## src/rtl/melody_pkg.sv

```systemverilog
// Shared constants for the melody sequencer: note codes, the 50 MHz pitch table and FSM states.
package melody_pkg;

  localparam logic [3:0] NOTE_REST = 4'd0;
  localparam logic [3:0] NOTE_C    = 4'd1;
  localparam logic [3:0] NOTE_CS   = 4'd2;
  localparam logic [3:0] NOTE_D    = 4'd3;
  localparam logic [3:0] NOTE_DS   = 4'd4;
  localparam logic [3:0] NOTE_E    = 4'd5;
  localparam logic [3:0] NOTE_F    = 4'd6;
  localparam logic [3:0] NOTE_FS   = 4'd7;
  localparam logic [3:0] NOTE_G    = 4'd8;
  localparam logic [3:0] NOTE_GS   = 4'd9;
  localparam logic [3:0] NOTE_A    = 4'd10;
  localparam logic [3:0] NOTE_AS   = 4'd11;
  localparam logic [3:0] NOTE_B    = 4'd12;

  // Index 0 is C5 (note code 1); values are clk cycles per half period at 50 MHz.
  typedef logic [11:0][19:0] hp_tab_t;
  localparam hp_tab_t HP_BASE_50M = {
    20'd25_308, 20'd26_813, 20'd28_408, 20'd30_096, 20'd31_887, 20'd33_784,
    20'd35_793, 20'd37_922, 20'd40_177, 20'd42_566, 20'd45_097, 20'd47_778
  };

  typedef enum logic [2:0] {ST_IDLE, ST_PLAY, ST_GAP, ST_NEXT, ST_END} state_e;

  function automatic logic is_tone(input logic [3:0] n);
    return (n != NOTE_REST) && (n <= NOTE_B);
  endfunction

endpackage

```

## src/rtl/melody_player_tone.sv

```systemverilog
// Half-period counter and square-wave flop; clr or a silent note forces the output low.
module tone_gen #(
  parameter int HP_W = 20
) (
  input  logic            clk,
  input  logic            rst_n,
  input  logic            en,
  input  logic            clr,
  input  logic [HP_W-1:0] hp,
  output logic            wave
);

  logic [HP_W-1:0] cnt_q;

  always_ff @(posedge clk or negedge rst_n) begin
    if (!rst_n) begin
      cnt_q <= '0;
      wave  <= 1'b0;
    end else if (clr || !en) begin
      cnt_q <= '0;
      wave  <= 1'b0;
    end else if (cnt_q == hp) begin
      cnt_q <= '0;
      wave  <= ~wave;
    end else begin
      cnt_q <= cnt_q + HP_W'(1);
    end
  end

endmodule

```

## src/rtl/melody_player.sv

```systemverilog
// Note-table melody sequencer driving the buzzer. Define MELODY_REPEAT_EN to loop
// the song while play stays high at the end of the table.
module melody_player
  import melody_pkg::*;
#(
  parameter int      DEPTH       = 16,
  parameter int      DUR_W       = 8,
  parameter int      HP_W        = 20,
  parameter int      TICK_CYCLES = 5_000_000,
  parameter int      GAP_TICKS   = 0,
  parameter hp_tab_t HP_TAB      = HP_BASE_50M
) (
  input  logic                     clk,
  input  logic                     rst_n,
  input  logic                     play,
  input  logic                     stop,
  input  logic                     wr_en,
  input  logic [$clog2(DEPTH)-1:0] wr_addr,
  input  logic [6+DUR_W-1:0]       wr_data,
  output logic                     busy,
  output logic                     done,
  output logic [$clog2(DEPTH)-1:0] note_idx,
  output logic                     melody
);

  localparam int AW = $clog2(DEPTH);
  localparam int EW = 6 + DUR_W;
  localparam int TW = (TICK_CYCLES > 1) ? $clog2(TICK_CYCLES) : 1;
  localparam int GW = $clog2(GAP_TICKS + 1);
  localparam int CW = (DUR_W > GW) ? DUR_W : GW;

  logic [EW-1:0]   tab_q [DEPTH];
  state_e          state_q;
  logic            play_q, busy_q, done_q;
  logic [AW-1:0]   idx_q, idx_inc;
  logic [TW-1:0]   tick_q;
  logic [CW-1:0]   cnt_q, tgt;
  logic [EW-1:0]   cur;
  logic [3:0]      cur_note, hp_sel;
  logic [HP_W-1:0] hp_eff;
  logic            rise, first_ok, nxt_end, rpt, tick_last, phase_end, tone_clr;

  // NEXT and END are resolved here in zero time, on the edge that ends a note or gap.
  always_comb begin
    cur       = tab_q[idx_q];
    cur_note  = cur[EW-1 -: 4];
    hp_sel    = is_tone(cur_note) ? cur_note - 4'd1 : 4'd0;
    hp_eff    = ((HP_W'(HP_TAB[hp_sel]) + HP_W'(1)) << cur[DUR_W +: 2]) - HP_W'(1);
    rise      = play & ~play_q;
    idx_inc   = idx_q + AW'(1);
    first_ok  = tab_q[0][DUR_W-1:0] != '0;
    nxt_end   = (idx_q == AW'(DEPTH - 1)) || (tab_q[idx_inc][DUR_W-1:0] == '0);
`ifdef MELODY_REPEAT_EN
    rpt       = play && first_ok;
`else
    rpt       = 1'b0;
`endif
    tgt       = (state_q == ST_GAP) ? CW'(GAP_TICKS) : CW'(cur[DUR_W-1:0]);
    tick_last = tick_q == TW'(TICK_CYCLES - 1);
    phase_end = tick_last && (cnt_q + CW'(1) == tgt);
    tone_clr  = stop || (state_q != ST_PLAY) || phase_end;
  end

  always_ff @(posedge clk or negedge rst_n) begin
    if (!rst_n) begin
      for (int i = 0; i < DEPTH; i++) tab_q[i] <= '0;
      state_q <= ST_IDLE;
      play_q  <= 1'b0;
      busy_q  <= 1'b0;
      done_q  <= 1'b0;
      idx_q   <= '0;
      tick_q  <= '0;
      cnt_q   <= '0;
    end else begin
      play_q <= play;
      done_q <= 1'b0;
      if (wr_en && !busy_q) tab_q[wr_addr] <= wr_data;
      if (stop) begin
        state_q <= ST_IDLE;
        busy_q  <= 1'b0;
      end else begin
        case (state_q)
          ST_IDLE: if (rise) begin
            idx_q  <= '0;
            tick_q <= '0;
            cnt_q  <= '0;
            if (first_ok) begin
              state_q <= ST_PLAY;
              busy_q  <= 1'b1;
            end else begin
              done_q  <= 1'b1;
            end
          end
          ST_PLAY, ST_GAP: begin
            if (!phase_end) begin
              tick_q <= tick_last ? '0 : tick_q + TW'(1);
              if (tick_last) cnt_q <= cnt_q + CW'(1);
            end else begin
              tick_q <= '0;
              cnt_q  <= '0;
              if (state_q == ST_PLAY && GAP_TICKS > 0) begin
                state_q <= ST_GAP;
              end else if (!nxt_end) begin
                idx_q   <= idx_inc;
                state_q <= ST_PLAY;
              end else if (rpt) begin
                idx_q   <= '0;
                state_q <= ST_PLAY;
              end else begin
                state_q <= ST_IDLE;
                busy_q  <= 1'b0;
                done_q  <= 1'b1;
              end
            end
          end
          default: state_q <= ST_IDLE;
        endcase
      end
    end
  end

  tone_gen #(.HP_W(HP_W)) u_tone (
    .clk  (clk),
    .rst_n(rst_n),
    .en   (is_tone(cur_note)),
    .clr  (tone_clr),
    .hp   (hp_eff),
    .wave (melody)
  );

  assign busy     = busy_q;
  assign done     = done_q;
  assign note_idx = idx_q;

endmodule
```

## config.mk

```make
export PLATFORM = asap7
export DESIGN_NAME = melody_player
export DESIGN_NICKNAME = d
export VERILOG_FILES = /design/src/rtl/melody_pkg.sv /design/src/rtl/melody_player_tone.sv /design/src/rtl/melody_player.sv
export SDC_FILE = /design/constraint.sdc
export NUM_CORES = 1
export LEC_CHECK = 0
export ABC_AREA = 1
export BUFFER_PORTS_ARGS = -buffer_cell BUFx2_ASAP7_75t_R
export CAP_MARGIN = 15
export CORE_ASPECT_RATIO = 1.1
export CORE_MARGIN = 3
export CORE_UTILIZATION = 40
export CORNER = TC
export DETAILED_ROUTE_END_ITERATION = 8
export SYNTH_ARGS = -nofsm -noshare
export SYNTH_HDL_FRONTEND = slang
export SYNTH_SLANG_ARGS = --single-unit
```

## constraint.sdc

```tcl
# times in ps, capacitances in fF
create_clock -name clk -period 752 [get_ports clk]
set_clock_uncertainty 10 [all_clocks]
set_input_delay 37.6 -clock clk [delete_from_list [all_inputs] [get_ports clk]]
set_output_delay 37.6 -clock clk [all_outputs]
set_load 1 [all_outputs]
```

==> results.py, run 1 <==
metrics = {
    "status": {
        "status": "complete, no violations",
    },
    "grt": {
        "grt_pass1_wl_um": 9980,
        "first_global_vias": 17800,
        "grt_use_total_pct": 7.26,
        "grt_max_degree": 92,
        "grt_overflow_total": 0,
    },
    "hold_path": {
        "hp-class": "input port to register",
        "hold_depth": 4,
    },
    "timing": {
        "rsz0062_at_grt": "false",
        "fmax_ghz": 1.35,
        "period_share_pct": 98.7,
        "setup_viol_count_final": 0,
        "finalCriticalPeriod_ps": 742,
        "hold_viol_final": 0,
        "report.final.slew_viol_count": 0,
        "hold_ws_ps": 2.85,
        "slew-limit-headroom_pct": 8.58,
        "fin_setup_tns_ps": 0,
        "worst_pin_slew_ps": 293,
    },
    "critical_path": {
        "critPathKind": "register to register",
        "crit_path_max_fanout": 72,
        "slowest_stage": "DFFASRHQNx1",
        "cp_cell_sequence": "BUFx24 > NOR2x1 > OAI21x1 > AOI21x1 > OAI21x1 > NAND2x2 > OAI21x1 > NAND2x2 > NOR2x2 > OAI21x1 > NOR2x1 > AND2x2 > INVx1 > OAI21x1 > XOR2x2 > AND2x2 > OAI21x1 > NOR2x1 > NAND2x1 > OAI21x1 > BUFx3 > NAND2x2 > NAND2x2",
        "start_kind": "register",
        "cp_common_cell": "OAI21x1",
        "cp-end-kind": "register",
        "cpPeakStageDelay_ps": 74,
        "r2r_cells": 23,
        "arrival_ps": 802,
        "required_ps": 812,
    },
    "floorplan": {
        "die_area_sq_mm": 0.00105,
        "core_sq_um": 685,
        "start_util_pct": 40.6,
        "die_w_um": 31.1,
        "io_pins": 30,
        "rows": 101,
        "die_y_um": 33.7,
    },
    "placed_design": {
        "numPortBuffers": 29,
        "dp_cells": 2579,
        "dp_hpwl_um": 4420,
        "gp_congestion": 0.583,
        "placed_cell_area_sq_um": 294,
    },
    "drt": {
        "wl_per_cell_um": 2.44,
        "first_pass_iters": 4,
        "ant_nets": 0,
        "viasPerCell": 7.44,
        "drc_errors": 0,
        "drt_iter0_markers": 423,
        "finalWirelength_um": 6500,
        "vias": 19800,
    },
    "synthesis": {
        "synth_seq_area_share_pct": 38.7,
        "synth_ff_type": "DFFASRHQNx1",
        "syn-mean-instance-area_sq_um": 0.132,
        "synthCells": 2102,
        "synth_top_area_share_pct": 38.7,
        "async_flop_share_pct": 100,
        "netlist_top_cells_count": "NOR2x1, AO21x1, DFFASRHQNx1",
        "yosys_warnings": 1,
        "ys_top_cells_by_area": "DFFASRHQNx1, NOR2x1, AO21x1",
        "yosysTopAreaCell": "DFFASRHQNx1",
        "yosysMostFrequentCell": "NOR2x1",
        "synth_seq_cells": 284,
        "netlist_area_sq_um": 278,
        "yosys.cell_types.count": 43,
    },
    "finish": {
        "layout.cells.non_filler": 2662,
        "nNetsFinal": 2420,
        "n_antenna_cell": 0,
        "layout-drive-gt1-share_pct": 14.5,
        "stdcell_area_sq_um": 306,
        "area_growth_pct": 9.90,
    },
    "cts": {
        "tritoncts": "done",
        "cts_sinks": 284,
        "cts.path.max_buffers": 3,
        "htreeDepth": 1,
        "clockRootBuffer": "BUFx8",
        "cts_made_buffers": 18,
        "clock_latency_ps": 95,
        "path_clk_slew_ps": 16,
    },
    "flow_run": {
        "max_cap_viol_count": 0,
    },
}
[logic make-up (layout without fill, tap and decap cells)]
group,count (synthesis),count (layout),synth area share (%)
compound gates,708,708,26.6
simple gates,751,751,25.7
other cells,1,284,0.0157
buf+inv,326,350,7.10
flops,284,284,38.7
xor+xnor,32,32,1.86
[worst paths after layout]
| path | start | to | slack [ps] |
|---|---|---|---|
| setup / recovery | note_idx[0] | u_tone.wave | 10 |
| hold reg to reg | cnt_q[5] | cnt_q[5] | 56 |
| min in group asynchronous | rst_n | u_tone.cnt_q[13] | 14 |
| max in group asynchronous | rst_n | tab_q[84] | 613 |
| hold / removal | wr_data[6] | tab_q[216] | 3 |
| setup reg to reg | note_idx[0] | u_tone.wave | 10 |
[cells in the final DEF (no fill, tap or decap), types with 3 or more instances in the layout]
master	n
BUFx2	75
AO21x1	320
AO22x1	19
NOR2x2	6
NAND2x2	9
TIEHIx1	284
INVx3	4
OAI21x1	116
AOI21x1	129
AND4x1	23
NOR2x1	407
AND5x1	10
NAND2x1	129
NOR3x1	18
NOR3x2	9
AND3x1	64
OA22x2	19
OA21x2	55
BUFx3	40
DFFASRHQNx1	284
BUFx16f	15
INVx1	186
OR5x1	3
OAI22x1	9
NAND3x1	16
INVx2	3
BUFx10	3
XNOR2x2	4
BUFx8	8
AND2x2	38
XOR2x2	26
AO32x1	12
OR3x1	16
OA211x2	17
BUFx6f	8
AO221x1	7
[timing repair]
item                       4_1_cts  5_1_grt
setup buffers                    0        3
setup endpoints to repair        0       20
hold endpoints to repair       320        9
hold buffers                    47        1
[sequential cells by signal (all words and copies together), names as in the netlist]
register and flops:
tab_q 224, tick_q 23, u_tone.cnt_q 20, cnt_q 8, note_idx 4, busy 1
done 1, play_q 1, state_q 1, u_tone.wave 1
[layer usage]
metal  GRT usage (%)  routed length (um)  vias up
M7                 0                   0        -
M2              17.7                2540    11400
M4              1.28                 614       65
M1                 -                   -     7311
M5             0.823                  76        0
M6                 0                   0        0
M3              15.2                3280     1047
[area by class of cell]
type	instances	area, sq um
timing repair buffer	127	11.0
tie	284	12.4
tap	253	7.38
sequential	284	108
fill	3490	379
clock inverter	8	1.44
inverter	191	8.49
multi-input combinational	1491	151
clock buffer	24	6.47
[critical path: cells and delay by family (launching register included)]
family | cells | cell delay [ps]
buffers and inverters | 3 | 116
XOR/XNOR | 1 | 43
AO/OA/AOI/OAI | 8 | 163
AND/OR/NAND/NOR | 11 | 265
flip-flops | 1 | 74
[through the flow]
step	utilization, %	setup WS [ps]
after floorplan	-	114
after global placement	42.9	44.7
after global routing	44.6	0.521
after CTS	44.6	35.0
final	44.6	10.1
after detailed placement	42.9	33.1
Power of run 1 is left out: the tool's default activity adds up to more than one toggle a clock period on the data nets, which glitch-free logic cannot reach.
==> inputs of run 2 (changes only) <==
Settings changed: SETUP_SLACK_MARGIN set to 40.0.
==> run 2 against run 1 <==
  * Utilization up 0.37 points
  * Die area unchanged
  * Sequential share of layout area down 0.29 points
  * Non-clock buffer count up 16
  * Highest routed layer unchanged
==> results.py, run 2 (synthesis gave the netlist of run 1 again) <==
metrics = {
    "status": {
        "status": "complete, no violations",
    },
    "critical_path": {
        "arrival_ps": 749,
        "cp_common_cell": "OAI21x1",
        "required_ps": 812,
        "crit_path_max_fanout": 23,
        "r2r_cells": 25,
        "slowest_stage": "DFFASRHQNx1",
        "critPathKind": "register to register",
        "cpPeakStageDelay_ps": 78,
        "start_kind": "register",
        "cp-end-kind": "register",
    },
    "finish": {
        "multi_input_area_sq_um": 151,
        "top_regs": "tab_q x224, tick_q x23, u_tone.cnt_q x20",
        "area_growth_pct": 10.8,
        "largest_register_ffs": 224,
        "final_util_pct": 45.0,
        "top_register": "tab_q",
        "ff_latch_area_sq_um": 108,
        "final_common_cell": "NOR2x1",
        "layout-drive-gt1-share_pct": 15.5,
        "nNetsFinal": 2437,
        "layout_common_cells": "NOR2x1, AO21x1, DFFASRHQNx1, TIEHIx1, INVx1",
        "fillers": 3490,
        "n_antenna_cell": 0,
    },
    "drt": {
        "viasPerCell": 7.42,
        "ant_nets": 0,
        "first_pass_iters": 4,
        "drc_errors": 0,
        "drt_iter0_markers": 402,
        "wl_per_cell_um": 2.46,
        "finalWirelength_um": 6590,
        "vias": 19900,
    },
    "timing": {
        "fin_setup_tns_ps": 0,
        "rsz0062_at_grt": "false",
        "report.final.slew_viol_count": 0,
        "hold_ws_ps": 2.18,
        "worst_pin_slew_ps": 286,
        "finalCriticalPeriod_ps": 689,
        "setup_viol_count_final": 0,
        "fmax_ghz": 1.45,
        "hold_viol_final": 0,
        "worst_slack_ps": 63.2,
        "slew-limit-headroom_pct": 10.7,
        "period_share_pct": 91.6,
    },
    "flow_run": {
        "max_cap_viol_count": 0,
    },
    "cts": {
        "htreeDepth": 1,
        "clockRootBuffer": "BUFx8",
        "cts_sinks": 284,
        "path_clk_slew_ps": 16,
        "cts.path.max_buffers": 3,
        "tritoncts": "done",
        "cts_made_buffers": 18,
        "clock_latency_ps": 94,
    },
    "floorplan": {
        "rows": 101,
        "io_pins": 30,
        "start_util_pct": 40.6,
        "core_sq_um": 685,
        "die_y_um": 33.7,
        "die_area_sq_mm": 0.00105,
        "die_w_um": 31.1,
    },
    "grt": {
        "grt_overflow_total": 0,
        "grt_max_degree": 92,
        "grt_pass1_wl_um": 9980,
        "first_global_vias": 17800,
        "grt_use_total_pct": 7.26,
    },
    "placed_design": {
        "pre_cts_slack_ps": 33.1,
        "dp_hpwl_um": 4420,
        "gp_congestion": 0.583,
        "numPortBuffers": 29,
    },
    "hold_path": {
        "hp-class": "input port to register",
        "hold_depth": 3,
    },
}
## run 2: cell count changes in the layout (fill, tap and decap cells not counted)
cell and change:
INVx2 +3, NOR2x1 -9, BUFx4f +2, BUFx6f +2
NOR2x2 +9, BUFx4 -1, BUFx3 +11, BUFx10 +1
BUFx16f +1, INVx1 -2
## run 2: repair_timing
item / CTS / global route
hold endpoints to repair: 320 / 9
cloned: 0 / 2
setup buffers: 1 / 17
hold buffers: 47 / 1
pin swaps: 0 / 5
endpoints found under the setup margin: 8 / 20
## run 2: worst max-delay path, delay by kind of cell (launching register included)
family / cells / cell delay [ps]
AOI/OAI and AO/OA: 9 / 187
xor gates and xnor gates: 1 / 43
buffers and inverters: 6 / 155
DFF: 1 / 78
and+or+nand+nor: 9 / 177
## run 2: worst paths after layout
kind,end,slack [ps],startpoint
min in group asynchronous,u_tone.cnt_q[10],15,rst_n
hold / removal,tab_q[95],2,wr_data[11]
hold reg to reg,cnt_q[5],56,cnt_q[5]
max in group asynchronous,tab_q[84],615,rst_n
setup / recovery,u_tone.wave,63,note_idx[0]
setup reg to reg,u_tone.wave,63,note_idx[0]
## run 2: layer usage
metal	GRT usage, %	vias up	wire, um
M2	17.7	11400	2550
M3	15.2	1051	3330
M7	0	-	0
M1	-	7345	-
M6	0	0	0
M4	1.28	62	629
M5	0.823	0	76
## run 2: layout make-up
type                    instances  share of cell area [%]
clock buffers                  24                    2.10
clock inverters                 8                   0.468
inverters                     191                    2.76
multi-input cells            1491                    49.1
flip-flops and latches        284                    34.9
well taps                     253                    2.39
tie cells                     284                    4.03
repair buffers                143                    4.20
repair inverters                1                  0.0189
## run 2: metrics by stage
stage | cells | cell area (sq um)
floorplan | 2385 | 291
global placement | 2579 | 294
detailed placement | 2579 | 294
CTS | 2659 | 305
global route | 2679 | 308
finish | 2679 | 308
Power of run 2 is left out for the same reason.
==> inputs of run 3 (changes only) <==
Settings changed: ABC_AREA 1 to not set, CORE_MARGIN 3 to not set.
==> run 3 against run 2 <==
  * Die area is 28% lower
  * Final cell count is 12% lower
  * Sequential share of layout area is 3.3 points higher
==> results.py, run 3 <==
metrics = {
    "synthesis": {
        "yosysMostFrequentCell": "DFFASRHQNx1",
        "netlist_top_cells_count": "DFFASRHQNx1, AO21x1, NAND2x1",
        "synth_top_area_share_pct": 41.6,
        "synthCells": 1882,
        "synth_seq_area_share_pct": 41.6,
        "synth_ff_type": "DFFASRHQNx1",
        "ys_top_cells_by_area": "DFFASRHQNx1, AO21x1, NAND2x1",
        "yosys_warnings": 1,
        "synth_seq_cells": 284,
        "syn-mean-instance-area_sq_um": 0.138,
        "yosys.cell_types.count": 48,
        "yosysTopAreaCell": "DFFASRHQNx1",
        "netlist_area_sq_um": 259,
        "async_flop_share_pct": 100,
    },
    "grt": {
        "grt_overflow_total": 0,
        "first_global_vias": 16500,
        "grt_use_total_pct": 9.89,
        "grt_max_degree": 135,
        "grt_pass1_wl_um": 9640,
    },
    "drt": {
        "drt_iter0_markers": 671,
        "first_pass_iters": 4,
        "ant_nets": 0,
        "vias": 19300,
        "drc_errors": 0,
        "wl_per_cell_um": 2.72,
        "finalWirelength_um": 6410,
        "viasPerCell": 8.21,
    },
    "placed_design": {
        "numPortBuffers": 29,
        "pre_cts_slack_ps": 71.1,
        "dp_cells": 2280,
        "gp_congestion": 0.595,
        "dp_hpwl_um": 4260,
    },
    "floorplan": {
        "core_sq_um": 640,
        "io_pins": 30,
        "die_area_sq_um": 753,
        "die_w_um": 26.3,
        "rows": 98,
        "start_util_pct": 40.4,
        "die_y_um": 28.7,
    },
    "critical_path": {
        "crit_path_max_fanout": 35,
        "cp-end-kind": "register",
        "r2r_end": "u_tone.cnt_q[8]",
        "arrival_ps": 742,
        "start_kind": "register",
        "critPathKind": "register to register",
        "cpPeakStageDelay_ps": 73,
        "cp_common_cell": "AO32x1",
        "rr_startpoint": "note_idx[0]",
        "slowest_stage": "DFFASRHQNx1",
        "rrSetupSlack_ps": 77,
        "timing.critical_path.buf_inv": 1,
        "cp_cell_sequence": "BUFx6f > OR2x2 > OAI21x1 > OA31x2 > AO32x1 > NOR2x1 > AO32x1 > OA21x2 > OR4x1 > XNOR2x2 > AND5x1 > AND5x2 > NOR2x2 > AND2x4",
        "cp_top_family": "simple AND/OR/NAND/NOR gates",
        "r2r_cells": 14,
        "required_ps": 819,
    },
    "timing": {
        "worst_pin_slew_ps": 274,
        "finalCriticalPeriod_ps": 675,
        "fmax_ghz": 1.48,
        "period_share_pct": 89.7,
        "hold_viol_final": 0,
        "rsz0062_at_grt": "false",
        "slew-limit-headroom_pct": 14.5,
        "setup_viol_count_final": 0,
        "worst_slack_ps": 77.1,
        "fin_setup_tns_ps": 0,
        "report.final.slew_viol_count": 0,
    },
    "finish": {
        "largest_register_ffs": 224,
        "final_util_pct": 44.0,
        "layout_common_cells": "DFFASRHQNx1, TIEHIx1, AO21x1",
        "layout.cells.non_filler": 2352,
        "top_register": "tab_q",
        "nNetsFinal": 2167,
        "area_growth_pct": 8.90,
        "layout-drive-gt1-share_pct": 26.5,
        "top_regs": "tab_q x224, tick_q x23, u_tone.cnt_q x20",
        "n_antenna_cell": 0,
    },
    "power_and_ir_drop": {
        "internal_power_uw": 1250,
        "comb_power_share_pct": 50.7,
        "finalPower_uw": 2020,
        "power_per_cell_area_mw_per_mm2": 7170,
        "clkPwrFrac_pct": 18.1,
        "power_leakage_uw": 0.194,
        "swShare_pct": 38.1,
        "p_switching_uw": 771,
        "ir_drop_mv": 2.08,
        "seq_power_share_pct": 31.2,
    },
    "cts": {
        "tritoncts": "done",
        "cts_made_buffers": 18,
        "htreeDepth": 1,
        "cts.path.max_buffers": 3,
        "clockRootBuffer": "BUFx8",
        "cts_sinks": 284,
        "clock_latency_ps": 94,
        "path_clk_slew_ps": 18,
    },
    "hold_path": {
        "hold_start": "wr_data[6]",
        "hold_depth": 3,
        "hp-class": "input port to register",
        "hold_end": "tab_q[6]",
    },
    "status": {
        "status": "complete, no violations",
    },
    "flow_run": {
        "max_cap_viol_count": 0,
    },
}
-- run 3: cell types whose count changed after synthesis, moves of 75 or more --
cell	delta
AO21x1	-97
AOI21x1	-121
INVx1	-75
NAND2x1	+79
NOR2x1	-266
OA21x2	+115
OAI21x1	-79
-- run 3: power groups by stage --
stage | registers (uW) | logic [uW] | clock network, uW
finish | 631 | 1020 | 366
global route | 638 | 1060 | 383
CTS | 633 | 1010 | 371
detailed placement | 641 | 1000 | 0
global placement | 641 | 998 | 0
floorplan | 618 | 920 | 0
-- run 3: through the flow --
step / instance area, sq um / hold slack [ps]
final: 282 / 6.12
after global routing: 282 / 2.49
after CTS: 281 / 0.350
after detailed placement: 271 / 38.2
after global placement: 271 / 37.9
after floorplan: 271 / 6.44
-- run 3: cell families after synthesis --
kind of cell | synth area share [%]
xor gates and xnor gates | 2.06
buffers and inverters | 6.70
AOI/OAI and AO/OA | 26.5
and+or+nand+nor | 23.1
adders and majority gates | 0.0507
other | 0.0169
DFF | 41.6
-- run 3: final cells by class --
type / count / area [sq um]
clock buffers: 29 / 7.20
clock inverters: 3 / 0.539
fillers: 3215 / 358
inverters: 114 / 5.03
multi-input cells: 1330 / 134
flip-flops and latches: 284 / 108
well taps: 196 / 5.72
tie cells: 284 / 12.4
repair buffers: 112 / 9.45
-- run 3: how the worst max path moves through the flow --
| stage | from | endpoint | slack [ps] | cells after the start |
|---|---|---|---|---|
| 6_report | note_idx[0] | u_tone.cnt_q[8] | 77 | 14 |
| 5_1_grt | note_idx[0] | u_tone.cnt_q[8] | 64 | 14 |
| 4_1_cts | note_idx[1] | u_tone.cnt_q[13] | 62 | 14 |
| 3_5_place_dp | note_idx[1] | u_tone.cnt_q[13] | 71 | 14 |
| 3_3_place_gp | note_idx[1] | u_tone.cnt_q[18] | 77 | 14 |
| 2_1_floorplan | note_idx[1] | u_tone.cnt_q[8] | 169 | 16 |
-- run 3: per-layer routing --
layer  wire [um]  track usage, %  part of all wire [%]  up-vias
M1             -               -                     -     6836
M2          2540            25.1                    40    11100
M3          3170            20.2                    49     1283
M4           565            1.40                   8.8       97
M5           126            1.48                   2.0        2
M6             4               0                 0.062        0
M7             0               0                     0        -
-- run 3: worst register-to-register path, delay by kind of cell, from the launching register on --
kind / cells / stage delay [ps]
AOI/OAI and AO/OA: 5 / 183
xor gates and xnor gates: 1 / 32
buffers and inverters: 1 / 39
DFF: 1 / 73
and+or+nand+nor: 7 / 325
-- run 3: timing repair --
action                                  in CTS  in global routing
hold buffers                                36                  1
hold endpoints to repair                   329                 11
endpoints found under the setup margin       0                  4
setup buffers                                0                  3
Power figures use the tool's default switching activity.
